<file path="config.mk">
export PLATFORM = ihp-sg13g2
export DESIGN_NAME = sim_halt_monitor
export DESIGN_NICKNAME = d
export VERILOG_FILES = /design/src/rtl/sim_monitor_pkg.sv /design/src/rtl/stall_watchdog.sv /design/src/rtl/sim_halt_monitor.sv
export SDC_FILE = /design/constraint.sdc
export NUM_CORES = 1
export LEC_CHECK = 0
export BUFFER_PORTS_ARGS = -buffer_cell sg13g2_buf_4
export CAP_MARGIN = 5
export CORE_ASPECT_RATIO = 0.5
export CORE_MARGIN = 25
export CORE_UTILIZATION = 50
export CTS_CLUSTER_DIAMETER = 80
export CTS_CLUSTER_SIZE = 4
export DETAILED_ROUTE_END_ITERATION = 7
export GPL_TIMING_DRIVEN = 0
export PLACE_DENSITY = 0.85
export SYNTH_ARGS = -nofsm -noshare
export SYNTH_HDL_FRONTEND = slang
export SYNTH_SLANG_ARGS = --single-unit
</file>
<file path="constraint.sdc">
create_clock -name clk -period 1.4 [get_ports clk]
set_clock_uncertainty 0.15 [all_clocks]
set_input_delay 0.07 -clock clk [delete_from_list [all_inputs] [get_ports clk]]
set_output_delay 0.07 -clock clk [all_outputs]
set_load 0.1 [all_outputs]
</file>
<file path="src/rtl/sim_monitor_pkg.sv">
// sim_monitor_pkg: shared states, halt-reason encodings and halting instruction encodings
package sim_monitor_pkg;
    typedef enum logic [1:0] {IDLE, RUN, DRAIN, DONE} state_t;
    localparam logic [1:0] REASON_NONE   = 2'b00;
    localparam logic [1:0] REASON_ECALL  = 2'b01;
    localparam logic [1:0] REASON_EBREAK = 2'b10;
    localparam logic [1:0] REASON_STALL  = 2'b11;
    localparam logic [31:0] INSN_ECALL  = 32'h0000_0073;
    localparam logic [31:0] INSN_EBREAK = 32'h0010_0073;
endpackage

</file>
<file path="src/rtl/stall_watchdog.sv">
// stall_watchdog: pulses expired on the enabled cycle that would make LIMIT consecutive cycles without a kick
module stall_watchdog #(
    parameter int LIMIT = 1000
) (
    input  logic clk,
    input  logic rst,
    input  logic enable,
    input  logic kick,
    output logic expired
);
    localparam int W = $clog2(LIMIT + 1);
    logic [W-1:0] cnt;
    // a kick in the same cycle wins over expiry
    assign expired = enable && !kick && cnt == W'(LIMIT - 1);
    always_ff @(posedge clk) begin
        if (rst || !enable || kick || expired) cnt <= '0;
        else                                   cnt <= cnt + W'(1);
    end
endmodule

</file>
<file path="src/rtl/sim_halt_monitor.sv">
// sim_halt_monitor: end-of-test monitor on the retire port; detects ecall/ebreak/stall and latches a verdict.
// Define SIM_HALT_FINISH_EN to print the verdict on DONE entry and $finish one edge later.
module sim_halt_monitor
    import sim_monitor_pkg::*;
#(
    parameter int STALL_LIMIT  = 1000,
    parameter int DRAIN_CYCLES = 4,
    parameter int CNT_W        = 32
) (
    input  logic             clk,
    input  logic             rst,
    input  logic             retire_valid,
    input  logic [31:0]      retire_pc,
    input  logic [31:0]      retire_insn,
    input  logic [31:0]      exit_code,
    output logic             done,
    output logic             pass,
    output logic [1:0]       reason,
    output logic [31:0]      result_code,
    output logic [CNT_W-1:0] cycle_count,
    output logic [CNT_W-1:0] retire_count
);
    state_t state, state_d;
    logic [31:0] drain_cnt, last_pc;
    logic stall_expired, is_ecall, is_ebreak, halt, active;

    stall_watchdog #(.LIMIT(STALL_LIMIT)) u_watchdog (
        .clk(clk),
        .rst(rst),
        .enable(state == RUN),
        .kick(retire_valid),
        .expired(stall_expired)
    );

    assign is_ecall  = retire_valid && retire_insn == INSN_ECALL;
    assign is_ebreak = retire_valid && retire_insn == INSN_EBREAK;
    assign halt      = state == RUN && (is_ecall || is_ebreak || stall_expired);
    assign active    = state == RUN || state == DRAIN;
    assign done      = state == DONE;

    always_comb begin
        state_d = state == IDLE ? RUN :
                  halt ? (DRAIN_CYCLES == 0 ? DONE : DRAIN) :
                  (state == DRAIN && drain_cnt == 32'd1) ? DONE : state;
    end

    always_ff @(posedge clk) begin
        if (rst) state <= IDLE;
        else     state <= state_d;
    end

    always_ff @(posedge clk) begin
        if (rst) begin
            pass         <= 1'b0;
            reason       <= REASON_NONE;
            result_code  <= '0;
            cycle_count  <= '0;
            retire_count <= '0;
            drain_cnt    <= '0;
            last_pc      <= '0;
        end else begin
            if (active) begin
                cycle_count  <= cycle_count + {{(CNT_W-1){1'b0}}, ~&cycle_count};
                retire_count <= retire_count + {{(CNT_W-1){1'b0}}, retire_valid & ~&retire_count};
            end
            if (state == RUN && retire_valid) last_pc <= retire_pc;
            if (halt) begin
                reason      <= is_ecall ? REASON_ECALL : is_ebreak ? REASON_EBREAK : REASON_STALL;
                result_code <= is_ecall ? exit_code : is_ebreak ? retire_pc : last_pc;
                pass        <= is_ecall && exit_code == 32'd0;
                drain_cnt   <= 32'(DRAIN_CYCLES);
            end else if (state == DRAIN) begin
                drain_cnt <= drain_cnt - 32'd1;
            end
        end
    end

`ifdef SIM_HALT_FINISH_EN
    logic finish_q;
    // $strobe reports the counter values as they settle on the DONE-entry edge
    always_ff @(posedge clk) begin
        if (rst) begin
            finish_q <= 1'b0;
        end else if (state != DONE && state_d == DONE) begin
            finish_q <= 1'b1;
            $strobe("sim_halt_monitor: %s reason=%0d result_code=%h cycle_count=%0d retire_count=%0d",
                    pass ? "PASS" : "FAIL", reason, result_code, cycle_count, retire_count);
        end else if (finish_q) begin
            $finish;
        end
    end
`else
    // harness polls done/pass; no system tasks in this build
`endif
endmodule

</file>
Word-level counts from Yosys, hierarchy flattened:

Cells that the tools add are included.

* flip-flop bits (word level): 175
* bits of input ports: 99
* output and inout port bits: 100
* logic and storage cells: 59

* add/sub/neg operators: 4
* equality and inequality tests: 7
* mux-type cells: 9
* bitwise logic cells: 1
* reduce and logical (&&, ||, !) cells: 27

Operator list (count)
* adder 32 x 1 -> 32 bit: 2
* 2-to-1 mux 32 bit: 2
* AND reduction 32 bit: 2
* equality test 32 x 1 -> 1 bit, second input constant: 1
* equality test 32 x 21 -> 1 bit, second input constant: 1
* equality test 32 x 7 -> 1 bit, second input constant: 1
* zero test 32 bit: 1
* subtractor 32 x 1 -> 32 bit, second input constant: 1
* adder 10 x 1 -> 10 bit, second input constant: 1
* equality test 10 bit, second input constant: 1
* logical AND 1 bit: 8
* logical OR 1 bit: 6
* 2-to-1 mux 2 bit: 3
* 2-to-1 mux 3 bit: 2
* equality test 2 bit, second input constant: 2
* zero test 1 bit: 4
* nonzero test 2 bit: 2
* OR reduction 2 bit: 2
* nonzero test 3 bit: 1
* equality test 2 x 1 -> 1 bit, second input constant: 1
* zero test 2 bit: 1
* 2-to-1 mux 1 bit: 2
* bitwise AND 1 bit: 1

Logic depth before layout (Yosys ltp):

Gate-level depths: netlist (run 1).

* depth in word-level cells: 7
* depth in mapped cells: 9
* depth with buffers taken out: 6

Cells and area by module:

Synthesis (run 1) repeated with hierarchy kept, for this count alone.

* cell total of the unflattened synthesis: 1004
* area, all modules: 16826.7 sq um

Modules (own cells, without submodules)
* sim_halt_monitor: instances 1, cells an instance 944, area each 15856.0 sq um, seq. area each 8083.2 sq um
* stall_watchdog: instances 1, cells an instance 60, area each 970.7 sq um, seq. area each 489.9 sq um

Least setup slack after synthesis (run 1):

Ideal clock, no wire load.

* path type: flip-flop to flip-flop
* from: reg retire_count[9]
* to: reg retire_count[30]
* setup time: 124 ps
* arrival time: 1581 ps
* required time: 1126 ps
* setup slack: -455 ps
* stages on the path, launching flop included: 9
* path buffers: 2
* clock period less this slack: 1855 ps
* path through: dfrbpq_1 > and4_1 > buf_1 > nand4_1 > or3_1 > buf_2 > nor4_1 > xnor2_1 > nor2_1

* word-level cells in the longest chain between the ends: 4

RTL lines
* start, declared: line sim_halt_monitor.sv:21 `output logic [CNT_W-1:0] retire_count`
* start signal, assigned: line sim_halt_monitor.sv:64 `retire_count <= retire_count + {{(CNT_W-1){1'b0}}, retire_valid & ~&retire_count};`
* AND reduction 32 bit: line sim_halt_monitor.sv:64
* zero test 1 bit: line sim_halt_monitor.sv:64
* bitwise AND 1 bit: line sim_halt_monitor.sv:64
* adder 32 x 1 -> 32 bit (*): line sim_halt_monitor.sv:64

Every way passes the cells marked *; elsewhere a longest branch is shown, timed or not.
A chain may end at the register's enable or synchronous reset.

Worst setup path in the final report (run 1):

* from: in retire_insn[25]
* to: reg result_code[4]

* word-level cells in the longest chain between the ends: 5
* elaborated cells between the ends (all ways): 9
* classes of those cells: eq/ne (2); mux (2); reduce/logical (5)

RTL lines
* start, declared: line sim_halt_monitor.sv:14 `input logic [31:0] retire_insn,`
* equality test 32 x 7 -> 1 bit / equality test 32 x 21 -> 1 bit (equally long branches): line sim_halt_monitor.sv:35, sim_halt_monitor.sv:36
* logical AND 1 bit, on equally long branches: line sim_halt_monitor.sv:35, sim_halt_monitor.sv:36
* logical OR 1 bit (2 in series): line sim_halt_monitor.sv:37 `assign halt = state == RUN && (is_ecall || is_ebreak || stall_expired);`
* logical AND 1 bit: line sim_halt_monitor.sv:37
* end signal, assigned: line sim_halt_monitor.sv:69 `result_code <= is_ecall ? exit_code : is_ebreak ? retire_pc : last_pc;`
* end, declared: line sim_halt_monitor.sv:19 `output logic [31:0] result_code,`

Several ways; a longest one is shown, not always the timed one.

==> summary.md, run 1 <==
| Metric | Value |
|---|---|
| Min-Delay Path Class | `primary input to flip-flop` |
| Reg2reg start | `state[0]` |
| Final worst setup slack | `-0.437 ns` |
| Crit Path Max Fanout | `8` |
| Ranking of synthesized cells by area | `dfrbpq_1 52%, a21oi_1 6.6%, nor2_1 6.3%` |
| Residual DRC | `0` |
| Max H-tree Level | `5` |
| ANT cells | `0` |
| Area taken by multi-input logic gates | `7860 um2` |
| Vias in the first global route | `10297` |
| Die Ht | `178 um` |
| Wire length on Metal2 | `32.1 mm` |
| Root Driver | `buf_8` |
| Largest net degree at the start of global routing | `17` |
| Setup crit end | `result_code[4]` |
| Critical path endpoint category | `flip-flop` |
| Post-synth top area cell | `dfrbpq_1` |
| RD Place Congestion | `0.493` |
| Design area | `26500 um2` |
| WL Metal3 | `22.6 mm` |
| Worst R2R Setup Slack | `-0.43 ns` |
| Synth unique cells | `29` |
| First-pass GRT wire length | `81.2 mm` |
| Most frequent CP cell | `buf_1` |
| Die ar. | `54600 um2` |
| Post-Route WL | `67.4 mm` |
| CP max stage delay | `0.25 ns` |
| RR Endpoint | `result_code[29]` |
| TritonCTS Buffers | `49` |
| R2r worst-path depth | `9` |
| Vias per inst | `6.82` |
| Violated checks | `fanout limit, setup timing` |
| LEAKAGE | `661 nW` |
| Max VDD drop | `9.93 mV` |
| Status | `finished with violations` |
| IO Pins | `199` |
| P_int | `10.7 mW` |
| Most frequent cell after synthesis | `dfrbpq_1` |
| Period minus WS final | `1.84 ns` |
| Sequential-to-total area share from yosys stat | `0.522` |
| Fin Setup TNS | `-40.60 ns` |
| Num rows | `33` |
| Storage element area | `8710 um2` |
| Mean Syn Cell Area | `16.3 um2` |
| Initial core utilization | `0.515` |
| Setup CP Type | `primary input to flip-flop` |
| Critical Path AT | `1.95 ns` |
| Final layout net count | `1785` |
| Slowest-stage cell, CP | `nor4_1` |
| Net Sw Power | `2.42 mW` |
| Synth top cells by count | `175 x dfrbpq_1, 142 x nor2_1, 120 x a21oi_1` |
| Initial antenna violation count | `0` |
| Top-area cell type share of the netlist area | `0.522` |
| Syn Inst Count | `1005` |
| Reg clk slew, reported paths | `0.03 ns` |
| Core area | `31900 um2` |
| Setup crit start | `retire_insn[25]` |
| Clock latency on the worst-skew pair | `0.38 ns` |
| Proportion of layout cells with a drive suffix above 1 | `0.322` |
| Drt wl/cell | `39.6 um` |
| Detailed-route via count | `11602` |
| Register bit total from synthesis | `175` |
| Pins over their fanout limit | `1` |
| CTS sink cnt | `175` |
| Power Total | `13.1 mW` |
| Worst-Margin Slew | `0.327 ns` |
| Initial drt markers | `1320` |
| Crit path cell chain | `buf_4, nor4_1, nand4_1, buf_4, nor4_2, buf_2, buf_1, buf_1, buf_1, a21oi_1, a21o_1` |
| Sequential share of power | `0.525` |
| CP Launch Type | `primary input` |
| Sw Ratio | `0.185` |
| Syn. warnings | `1` |
| Synth-to-Final Area Change | `61.3%` |
| Post-route clock period utilization | `1.31` |
| PortBufs | `197` |
| Post-DRT Antenna Nets | `0` |
| Prevailing post-synth register cell | `dfrbpq_1` |
| Max-slew headroom | `0.870` |
| CP required | `1.51 ns` |
| Maximum buffer depth of the clock tree | `3` |
| N_taps | `0` |
| Slew Limit Fails | `0` |
| Power share of the clock group | `0.408` |
| Number of fill cells | `823` |
| RSZ-0062 raised after global routing | `true` |
| Global-route usage over all layers | `0.130` |
| Pwr dens | `494 nW/um2` |
| Post-Syn Area | `16400 um2` |
| DP Area | `21300 um2` |
| Total gr overflow | `0` |
| TritonCTS clock tree | `done` |
| Final Hold Fails | `0` |
| DIE WIDTH | `306 um` |
| Setup Viol. Count Final | `167` |
| DR WL Metal4 | `12.3 mm` |
| DR pass1 iterations | `5` |
| Combinational power share | `0.067` |
| Max-cap violations | `0` |
| Fmax | `544 MHz` |
| Post-DP HPWL | `32.2 mm` |
sequential cells by signal, indices dropped and copies added, names as in the netlist:
name and count:
pass 1, cycle_count 32, retire_count 32, last_pc 32, state 2, u_watchdog.cnt 10, result_code 32, drain_cnt 32
reason 2
cell usage in the layout, fill, tap and decap left out, drive strengths merged, types with 35 or more instances in the layout:
cell type	count
buf	506
inv	36
a21o	36
a21oi	120
nor2b	43
xnor2	52
and2	47
nor3	35
tiehi	175
nor4	36
dfrbpq	175
nor2	145
dlygate4sd3	68
nand2	98
logic make-up after synthesis:
| group | share of synthesized area |
|---|---|
| DFF | 0.522 |
| other | 0.000442 |
| xor gates and xnor gates | 0.0751 |
| buffers and inverters | 0.0381 |
| AOI/OAI and AO/OA | 0.0975 |
| and+or+nand+nor | 0.267 |
worst min path at each step:
stage / start / to / slack (ns) / cells past startpoint
after CTS: retire_insn[20] / result_code[16] / 0.0004 / 6
after global placement: retire_pc[8] / last_pc[8] / 0.1 / 3
after global routing: retire_valid / last_pc[0] / 0.06 / 5
final: retire_valid / last_pc[0] / 0.07 / 5
after floorplan: retire_pc[0] / last_pc[0] / 0.03 / 2
after detailed placement: retire_pc[8] / last_pc[8] / 0.1 / 3
worst max-delay path: cells and delay by family:
family / cells / cell delay, ns
buffers and inverters: 6 / 0.96
AND/OR/NAND/NOR: 3 / 0.59
AO/OA/AOI/OAI: 2 / 0.33
per-layer routing:
layer   vias to the layer above  share of wire  GRT usage
Metal2                     5511           0.48      0.362
Metal1                     4710              -          -
Metal5                        -         0.0063   0.000816
Metal4                       54           0.18     0.0309
Metal3                     1327           0.33      0.156
power groups by stage:
stage	sequential [mW]	combinational [mW]	clock [mW]
floorplan	6.95	0.223	0
global placement	6.92	0.488	0
detailed placement	6.92	0.523	0
CTS	6.86	0.703	5.17
global route	6.87	0.912	5.52
finish	6.87	0.880	5.35
cell type report:
cell class / instances / share of cell area
buffer: 55 / 0.0236
clock buffer: 50 / 0.0570
multi-input combinational: 740 / 0.297
tie: 175 / 0.0479
inverter: 21 / 0.00431
timing repair buffer: 469 / 0.239
clock inverter: 15 / 0.00308
sequential: 175 / 0.329
per-stage QoR:
step / std cells / utilization / worst slack, ns / hold WS, ns
floorplan: 1179 / - / -0.229 / 0.0258
global placement: 1376 / 0.657 / -0.428 / 0.0965
detailed placement: 1421 / 0.667 / -0.630 / 0.0989
CTS: 1649 / 0.799 / -0.168 / 0.000353
global route: 1700 / 0.830 / -0.465 / 0.0575
finish: 1700 / 0.830 / -0.437 / 0.0728
repair_timing:
item	4_1_cts	5_1_grt
resized for setup	134	104
pin swaps	94	79
endpoints found under the hold margin	78	0
setup buffers	109	65
endpoints found under the setup margin	150	165
hold buffers	68	0
No activity file was read; power rests on OpenSTA's default activity.
==> inputs of run 2 (changes only) <==
--- a/config.mk
+++ b/config.mk
@@ -14,7 +14,7 @@
 export CTS_CLUSTER_SIZE = 4
 export DETAILED_ROUTE_END_ITERATION = 7
 export GPL_TIMING_DRIVEN = 0
-export PLACE_DENSITY = 0.85
+export PLACE_DENSITY = 0.78
 export SYNTH_ARGS = -nofsm -noshare
 export SYNTH_HDL_FRONTEND = slang
 export SYNTH_SLANG_ARGS = --single-unit
==> run 2 against run 1 <==
Net effect:
- the run still ends with fanout limit, setup timing unresolved
- cell count shrank 0.18%
- sequential power is essentially flat
- flip-flop and latch count is the same
- fmax grew 0.22%
- utilization shrank 0.65 points
- non-clock buffer count shrank 2
- combinational power shrank 7.6%
==> summary.md, run 2 (synthesis gave the netlist of run 1 again) <==
| Metric | Value |
|---|---|
| Global-route usage over all layers | `0.115 (was 0.130)` |
| CP Launch Type | `flip-flop (was primary input)` |
| Combinational power share | `0.063 (was 0.067)` |
| Net Sw Power | `2.24 mW (was 2.42 mW)` |
| Largest net degree at the start of global routing | `17 (unchanged)` |
| N_taps | `0 (unchanged)` |
| Power share of the clock group | `0.406 (was 0.408)` |
| Vias per inst | `6.05 (was 6.82)` |
| CP max stage delay | `0.21 ns (was 0.25 ns)` |
| Post-Route WL | `53.5 mm (was 67.4 mm)` |
| Max-slew headroom | `0.848 (was 0.870)` |
| Die ar. | `54600 um2 (unchanged)` |
| Slew Limit Fails | `0 (unchanged)` |
| Fmax | `546 MHz (was 544 MHz)` |
| Most frequent cells in the layout | `204 x buf_4, 175 x tiehi, 150 x buf_1 (was 210 x buf_4, 175 x tiehi, 169 x buf_1)` |
| Pins over their fanout limit | `1 (unchanged)` |
| Drt wl/cell | `31.5 um (was 39.6 um)` |
| Wire length on Metal2 | `28.8 mm (was 32.1 mm)` |
| Status | `finished with violations (unchanged)` |
| Num rows | `33 (unchanged)` |
| Vias in the first global route | `9577 (was 10297)` |
| Root Driver | `buf_8 (unchanged)` |
| Die Ht | `178 um (unchanged)` |
| TritonCTS clock tree | `done (unchanged)` |
| WL Metal3 | `18.3 mm (was 22.6 mm)` |
| LEAKAGE | `632 nW (was 661 nW)` |
| Post-DP HPWL | `31.7 mm (was 32.2 mm)` |
| IO Pins | `199 (unchanged)` |
| Initial antenna violation count | `0 (unchanged)` |
| Initial core utilization | `0.515 (unchanged)` |
| Residual DRC | `0 (unchanged)` |
| TritonCTS Buffers | `49 (unchanged)` |
| Hold Crit Start | `retire_valid (unchanged)` |
| Number of fill cells | `1018 (was 823)` |
| Proportion of layout cells with a drive suffix above 1 | `0.319 (was 0.322)` |
| Period minus WS final | `1.83 ns (was 1.84 ns)` |
| Maximum buffer depth of the clock tree | `3 (unchanged)` |
| Total gr overflow | `0 (unchanged)` |
| Commonest non-fill, non-tap cell in the layout | `buf_4 (unchanged)` |
| PortBufs | `197 (unchanged)` |
| Placed cell count | `1421 (unchanged)` |
| Reg2reg start | `state[1] (was state[0])` |
| Setup crit start | `state[1] (was retire_insn[25])` |
| Core area | `31900 um2 (unchanged)` |
| Final worst setup slack | `-0.433 ns (was -0.437 ns)` |
| P_int | `10.7 mW (about the same)` |
| Setup CP Type | `flip-flop to flip-flop (was primary input to flip-flop)` |
| Final Hold Fails | `0 (unchanged)` |
| Max VDD drop | `12.3 mV (was 9.93 mV)` |
| Final std cells w/o fill | `1697 (was 1700)` |
| Max H-tree Level | `5 (unchanged)` |
| Final layout net count | `1783 (was 1785)` |
| DR WL Metal4 | `6.02 mm (was 12.3 mm)` |
| First-pass GRT wire length | `72.1 mm (was 81.2 mm)` |
| Clock latency on the worst-skew pair | `0.38 ns (about the same)` |
| Slowest-stage cell, CP | `nand3b_1 (was nor4_1)` |
| RR Endpoint | `drain_cnt[31] (was result_code[29])` |
| Post-layout util | `0.824 (was 0.830)` |
| Critical path endpoint category | `flip-flop (unchanged)` |
| Detailed-route via count | `10275 (was 11602)` |
| Post-DRT Antenna Nets | `0 (unchanged)` |
| Worst R2R Setup Slack | `-0.43 ns (about the same)` |
| ANT cells | `0 (unchanged)` |
| RD Place Congestion | `0.500 (was 0.493)` |
| DR top layer | `Metal5 (unchanged)` |
| RSZ-0062 raised after global routing | `true (unchanged)` |
| Worst-Margin Slew | `0.381 ns (was 0.327 ns)` |
| Reg clk slew, reported paths | `0.04 ns (was 0.03 ns)` |
| Synth-to-Final Area Change | `60.1% (was 61.3%)` |
| Crit Path Max Fanout | `7 (was 8)` |
| R2r worst-path depth | `10 (was 9)` |
| Pre-CTS WS | `-0.670 ns (was -0.630 ns)` |
| Post-route clock period utilization | `1.31 (about the same)` |
| Setup Viol. Count Final | `141 (was 167)` |
| Min-Delay Path Class | `primary input to flip-flop (unchanged)` |
| Sequential share of power | `0.532 (was 0.525)` |
| Critical Path AT | `1.94 ns (was 1.95 ns)` |
| Violated checks | `fanout limit, setup timing (unchanged)` |
| CP required | `1.50 ns (was 1.51 ns)` |
| Pwr dens | `491 nW/um2 (was 494 nW/um2)` |
| DIE WIDTH | `306 um (unchanged)` |
| CTS sink cnt | `175 (unchanged)` |
| Setup crit end | `drain_cnt[31] (was result_code[4])` |
| Initial drt markers | `880 (was 1320)` |
| Max-cap violations | `0 (unchanged)` |
| DR pass1 iterations | `6 (was 5)` |
| Power Total | `12.9 mW (was 13.1 mW)` |
| Sw Ratio | `0.173 (was 0.185)` |
| Crit path cell chain | `buf_2, nor2b_2, nand3_1, buf_2, buf_8, buf_8, nor3_2, nand3b_1, xor2_1, nor2_2 (was buf_4, nor4_1, nand4_1, buf_4, nor4_2, buf_2, buf_1, buf_1, buf_1, a21oi_1, a21o_1)` |
run 2: changes by cell type in the layout (fill, tap and decap cells not counted), sizes merged:
cell / previous run / this run
buf: 506 / 501
dlygate4sd3: 68 / 70
run 2: cell type report:
class | count | area [um2] | area share
Multi-Input combinational cell | 740 | 7800 | 0.297
Clock buffer | 49 | 1500 | 0.0572
Tie cell | 175 | 1270 | 0.0483
Sequential cell | 175 | 8690 | 0.331
Inverter | 21 | 114 | 0.00435
Clock inverter | 15 | 81.6 | 0.00311
Timing Repair Buffer | 465 | 6190 | 0.236
Buffer | 57 | 630 | 0.0240
run 2: critical path, delay by kind of cell (launching register included):
kind	cells	cell delay [ns]
simple gates	5	0.78
flops	1	0.20
buf+inv	4	0.41
xor+xnor	1	0.16
run 2: layer usage:
| layer | track usage | vias to the layer above |
|---|---|---|
| Metal2 | 0.322 | 4869 |
| Metal4 | 0.0114 | 31 |
| Metal3 | 0.148 | 660 |
| Metal5 | 0 | - |
| Metal1 | - | 4715 |
run 2: power by group through the flow:
stage          logic (mW)  registers [mW]  clock network [mW]
2_1_floorplan       0.223            6.95                   0
3_3_place_gp        0.492            6.92                   0
3_5_place_dp        0.523            6.92                   0
4_1_cts             0.709            6.86                5.15
5_1_grt             0.860            6.86                5.47
6_report            0.813            6.86                5.24
run 2: what timing repair did:
item,in CTS,in global routing
pin swaps,95,67
hold buffers,69,1
resized for setup,142,73
endpoints found under the setup margin,154,165
hold endpoints to repair,84,2
setup buffers,106,55
run 2: stage by stage:
| step | instance area [um2] | hold WS (ns) | setup TNS, ns |
|---|---|---|---|
| finish | 26300 | 0.0510 | -29.88 |
| global route | 26300 | 0.0582 | -38.57 |
| CTS | 25500 | 0.00641 | -10.53 |
| detailed placement | 21300 | 0.0999 | -51.33 |
| global placement | 21000 | 0.0975 | -35.86 |
| floorplan | 18100 | 0.0258 | -8.21 |
run 2: worst min path at each step:
stage	slack, ns	end	depth (start not counted)
floorplan	0.03	last_pc[0]	2
global placement	0.1	last_pc[13]	3
detailed placement	0.1	last_pc[8]	3
CTS	0.006	last_pc[0]	6
global route	0.06	retire_count[5]	7
finish	0.05	retire_count[5]	7
==> inputs of run 3 (changes only) <==
--- a/config.mk
+++ b/config.mk
@@ -5,6 +5,7 @@
 export SDC_FILE = /design/constraint.sdc
 export NUM_CORES = 1
 export LEC_CHECK = 0
+export ABC_AREA = 1
 export BUFFER_PORTS_ARGS = -buffer_cell sg13g2_buf_4
 export CAP_MARGIN = 5
 export CORE_ASPECT_RATIO = 0.5
@@ -14,7 +15,8 @@
 export CTS_CLUSTER_SIZE = 4
 export DETAILED_ROUTE_END_ITERATION = 7
 export GPL_TIMING_DRIVEN = 0
-export PLACE_DENSITY = 0.78
+export PLACE_DENSITY = 0.79
+export SLEW_MARGIN = 20
 export SYNTH_ARGS = -nofsm -noshare
 export SYNTH_HDL_FRONTEND = slang
 export SYNTH_SLANG_ARGS = --single-unit
==> run 3 against run 2 <==
Net effect:
- the run ends with hold timing, fanout limit, setup timing unresolved
- largest cell class unchanged
- register-to-register slack got worse by 0.07 ns
- die area decreased by 4.5%
- cell count decreased by 0.65%
==> summary.md, run 3 <==
| Metric | Value |
|---|---|
| Ranking of synthesized cells by area | `dfrbpq_1 55%, a21oi_1 6.6%, nand2_1 5.8% (was dfrbpq_1 52%, a21oi_1 6.6%, nor2_1 6.3%)` |
| Post-synthesis compound-gate area fraction | `0.140 (was 0.0975)` |
| Worst-Margin Slew | `0.301 ns (was 0.381 ns)` |
| ANT cells | `0 (unchanged)` |
| Most frequent cell after synthesis | `dfrbpq_1 (unchanged)` |
| Sequential-to-total area share from yosys stat | `0.554 (was 0.522)` |
| RSZ-0062 raised after global routing | `true (unchanged)` |
| Clock latency on the worst-skew pair | `0.37 ns (was 0.38 ns)` |
| Violated checks | `hold timing, fanout limit, setup timing (was fanout limit, setup timing)` |
| LEAKAGE | `563 nW (was 632 nW)` |
| Max-cap violations | `0 (unchanged)` |
| Top-area cell type share of the netlist area | `0.554 (was 0.522)` |
| Vias per inst | `6.21 (was 6.05)` |
| Reg2reg start | `state[1] (unchanged)` |
| CTS sink cnt | `175 (unchanged)` |
| Final std cells w/o fill | `1686 (was 1697)` |
| DP Area | `20200 um2 (was 21300 um2)` |
| IO Pins | `199 (unchanged)` |
| Pins over their fanout limit | `1 (unchanged)` |
| TritonCTS clock tree | `done (unchanged)` |
| Detailed-route via count | `10469 (was 10275)` |
| DR pass1 iterations | `7 (was 6)` |
| Die Ht | `174 um (was 178 um)` |
| Pwr dens | `496 nW/um2 (was 491 nW/um2)` |
| Largest family of logic cells by synthesized area | `simple AND/OR/NAND/NOR gates (unchanged)` |
| Max VDD drop | `36.0 mV (was 12.3 mV)` |
| Most frequent cells in the layout | `205 x buf_4, 175 x tiehi, 140 x buf_1 (was 204 x buf_4, 175 x tiehi, 150 x buf_1)` |
| Setup crit start | `state[1] (unchanged)` |
| Commonest non-fill, non-tap cell in the layout | `buf_4 (unchanged)` |
| Final Hold Fails | `1 (was 0)` |
| Total gr overflow | `0 (unchanged)` |
| Residual DRC | `0 (unchanged)` |
| Design area | `25800 um2 (was 26300 um2)` |
| Pre-CTS WS | `-0.595 ns (was -0.670 ns)` |
| Post-DP HPWL | `30.7 mm (was 31.7 mm)` |
| Post-DRT Antenna Nets | `0 (unchanged)` |
| Prevailing post-synth register cell | `dfrbpq_1 (unchanged)` |
| Core area | `30000 um2 (was 31900 um2)` |
| Min Hold Slack | `-0.0138 ns (was 0.0510 ns)` |
| Worst R2R Setup Slack | `-0.50 ns (was -0.43 ns)` |
| Critical path endpoint category | `flip-flop (unchanged)` |
| Final layout net count | `1772 (was 1783)` |
| TritonCTS Buffers | `49 (unchanged)` |
| PortBufs | `197 (unchanged)` |
| Hold_buf cts | `68 (was 69)` |
| Initial drt markers | `996 (was 880)` |
| CP max stage delay | `0.22 ns (was 0.21 ns)` |
| Fin Setup TNS | `-38.59 ns (was -29.88 ns)` |
| Post-route clock period utilization | `1.36 (was 1.31)` |
| Largest net degree at the start of global routing | `17 (unchanged)` |
| Synthesized-area fraction occupied by and/or/nand/nor cells | `0.229 (was 0.267)` |
| Max H-tree Level | `5 (unchanged)` |
| Most frequent CP cell | `nor2_2` |
| Syn. warnings | `1 (unchanged)` |
| Mux cell area share after synthesis | `0 (unchanged)` |
| CP required | `1.50 ns (about the same)` |
| Vias in the first global route | `9848 (was 9577)` |
| Global-route usage over all layers | `0.122 (was 0.115)` |
| Crit Path Max Fanout | `3 (was 7)` |
| Fmax | `526 MHz (was 546 MHz)` |
| Status | `finished with violations (unchanged)` |
| Period minus WS final | `1.90 ns (was 1.83 ns)` |
| Syn Inst Count | `991 (was 1005)` |
| Setup Viol. Count Final | `167 (was 141)` |
| RD Place Congestion | `0.518 (was 0.500)` |
| Post-Route WL | `53.6 mm (was 53.5 mm)` |
| Post-synth top area cell | `dfrbpq_1 (unchanged)` |
| Drt wl/cell | `31.8 um (was 31.5 um)` |
| Initial antenna violation count | `0 (unchanged)` |
| Root Driver | `buf_8 (unchanged)` |
| CP Launch Type | `flip-flop (unchanged)` |
| Synth unique cells | `33 (was 29)` |
| Hold Crit Start | `retire_valid (unchanged)` |
| Final worst setup slack | `-0.499 ns (was -0.433 ns)` |
| N_taps | `0 (unchanged)` |
| Post-Syn Area | `15500 um2 (was 16400 um2)` |
| Crit path cell chain | `inv_2, nor2_2, buf_2, inv_4, nor2_2, inv_2, nor2_2, inv_2, nor2_2, inv_2, nor2_2, inv_2, nor2_2, inv_2, nor2_2, nand4_1, xnor2_1, nor2_1 (was buf_2, nor2b_2, nand3_1, buf_2, buf_8, buf_8, nor3_2, nand3b_1, xor2_1, nor2_2)` |
| Placed cell count | `1402 (was 1421)` |
| Die ar. | `52100 um2 (was 54600 um2)` |
| Max-slew headroom | `0.880 (was 0.848)` |
| Initial core utilization | `0.515 (about the same)` |
| Setup CP Type | `flip-flop to flip-flop (unchanged)` |
| Xor/xnor share of the synthesized area | `0.00563 (was 0.0751)` |
| Maximum buffer depth of the clock tree | `3 (unchanged)` |
| Slowest-stage cell, CP | `nand4_1 (was nand3b_1)` |
| Reg clk slew, reported paths | `0.03 ns (was 0.04 ns)` |
| Min-Delay Path Class | `primary input to flip-flop (unchanged)` |
| Num rows | `32 (was 33)` |
| Register bit total from synthesis | `175 (unchanged)` |
| Critical Path AT | `2.00 ns (was 1.94 ns)` |
| Proportion of layout cells with a drive suffix above 1 | `0.403 (was 0.319)` |
| Mean Syn Cell Area | `15.6 um2 (was 16.3 um2)` |
| Synth top cells by count | `175 x dfrbpq_1, 123 x nand2_1, 121 x inv_1 (was 175 x dfrbpq_1, 142 x nor2_1, 120 x a21oi_1)` |
| Slew Limit Fails | `0 (unchanged)` |
| DIE WIDTH | `299 um (was 306 um)` |
| Synth-to-Final Area Change | `67.1% (was 60.1%)` |
| First-pass GRT wire length | `74.1 mm (was 72.1 mm)` |
==> run 3: cell types whose count changed in the layout (fill, tap and decap cells not counted), sizes merged, moves of 34 or more <==
cell	before	now
xnor2	52	5
and2	47	5
nor2	145	111
inv	36	148
a21o	36	0
nand2	98	137
nor3	35	73
o21ai	6	75
==> run 3: final cells by class <==
class                      instances  area (um2)
clock buffer                      49        1500
timing repair buffer             457        6100
tie                              175        1270
buffer                            44         566
inverter                         133         851
clock inverter                    15        81.6
multi-input combinational        638        6770
sequential                       175        8690
fill                             787        4170
==> run 3: kinds of logic (layout without fill, tap and decap cells) <==
family	Yosys count	after routing
AO/OA/AOI/OAI	220	220
AND/OR/NAND/NOR	412	412
flip-flops	175	175
XOR/XNOR	6	6
buffers and inverters	177	698
other	1	175
==> run 3: final timing paths <==
kind,endpoint,depth (start not counted)
max,drain_cnt[31],18
min,last_pc[0],5
max reg2reg,drain_cnt[31],18
min reg2reg,u_watchdog.cnt[0],1
==> run 3: through the flow <==
| stage | power (mW) | util | hold slack (ns) |
|---|---|---|---|
| 6_report | 12.8 | 0.861 | -0.0138 |
| 5_1_grt | 13.1 | 0.861 | -0.00689 |
| 4_1_cts | 12.6 | 0.836 | -0.0706 |
| 3_5_place_dp | 7.38 | 0.672 | 0.101 |
| 3_3_place_gp | 7.35 | 0.662 | 0.102 |
| 2_1_floorplan | 7.13 | - | 0.0305 |
==> run 3: repair_timing <==
action,4_1_cts,5_1_grt
resized for setup,196,152
endpoints found under the hold margin,76,3
endpoints found under the setup margin,156,175
setup buffers,171,50
pin swaps,79,92
==> run 3: routing by layer <==
layer   vias to the layer above  track usage  wire length, um
Metal2                     4949        0.345            29000
Metal4                       10       0.0201             6820
Metal5                        -            0               70
Metal1                     4676            -                -
Metal3                      834        0.148            17700
==> run 3: worst max-delay path, delay by kind of cell, from the launching register on <==
family	cells	cell delay [ns]
AND/OR/NAND/NOR	9	0.81
buffers and inverters	8	0.46
flip-flops	1	0.20
XOR/XNOR	1	0.16
==> run 3: where the power goes <==
part           internal (mW)  switching [mW]  total [mW]
Sequential              6.86          0.0306        6.89
Combinational          0.346           0.352       0.698
Clock                   3.43            1.81        5.24
Total                   10.6            2.19        12.8
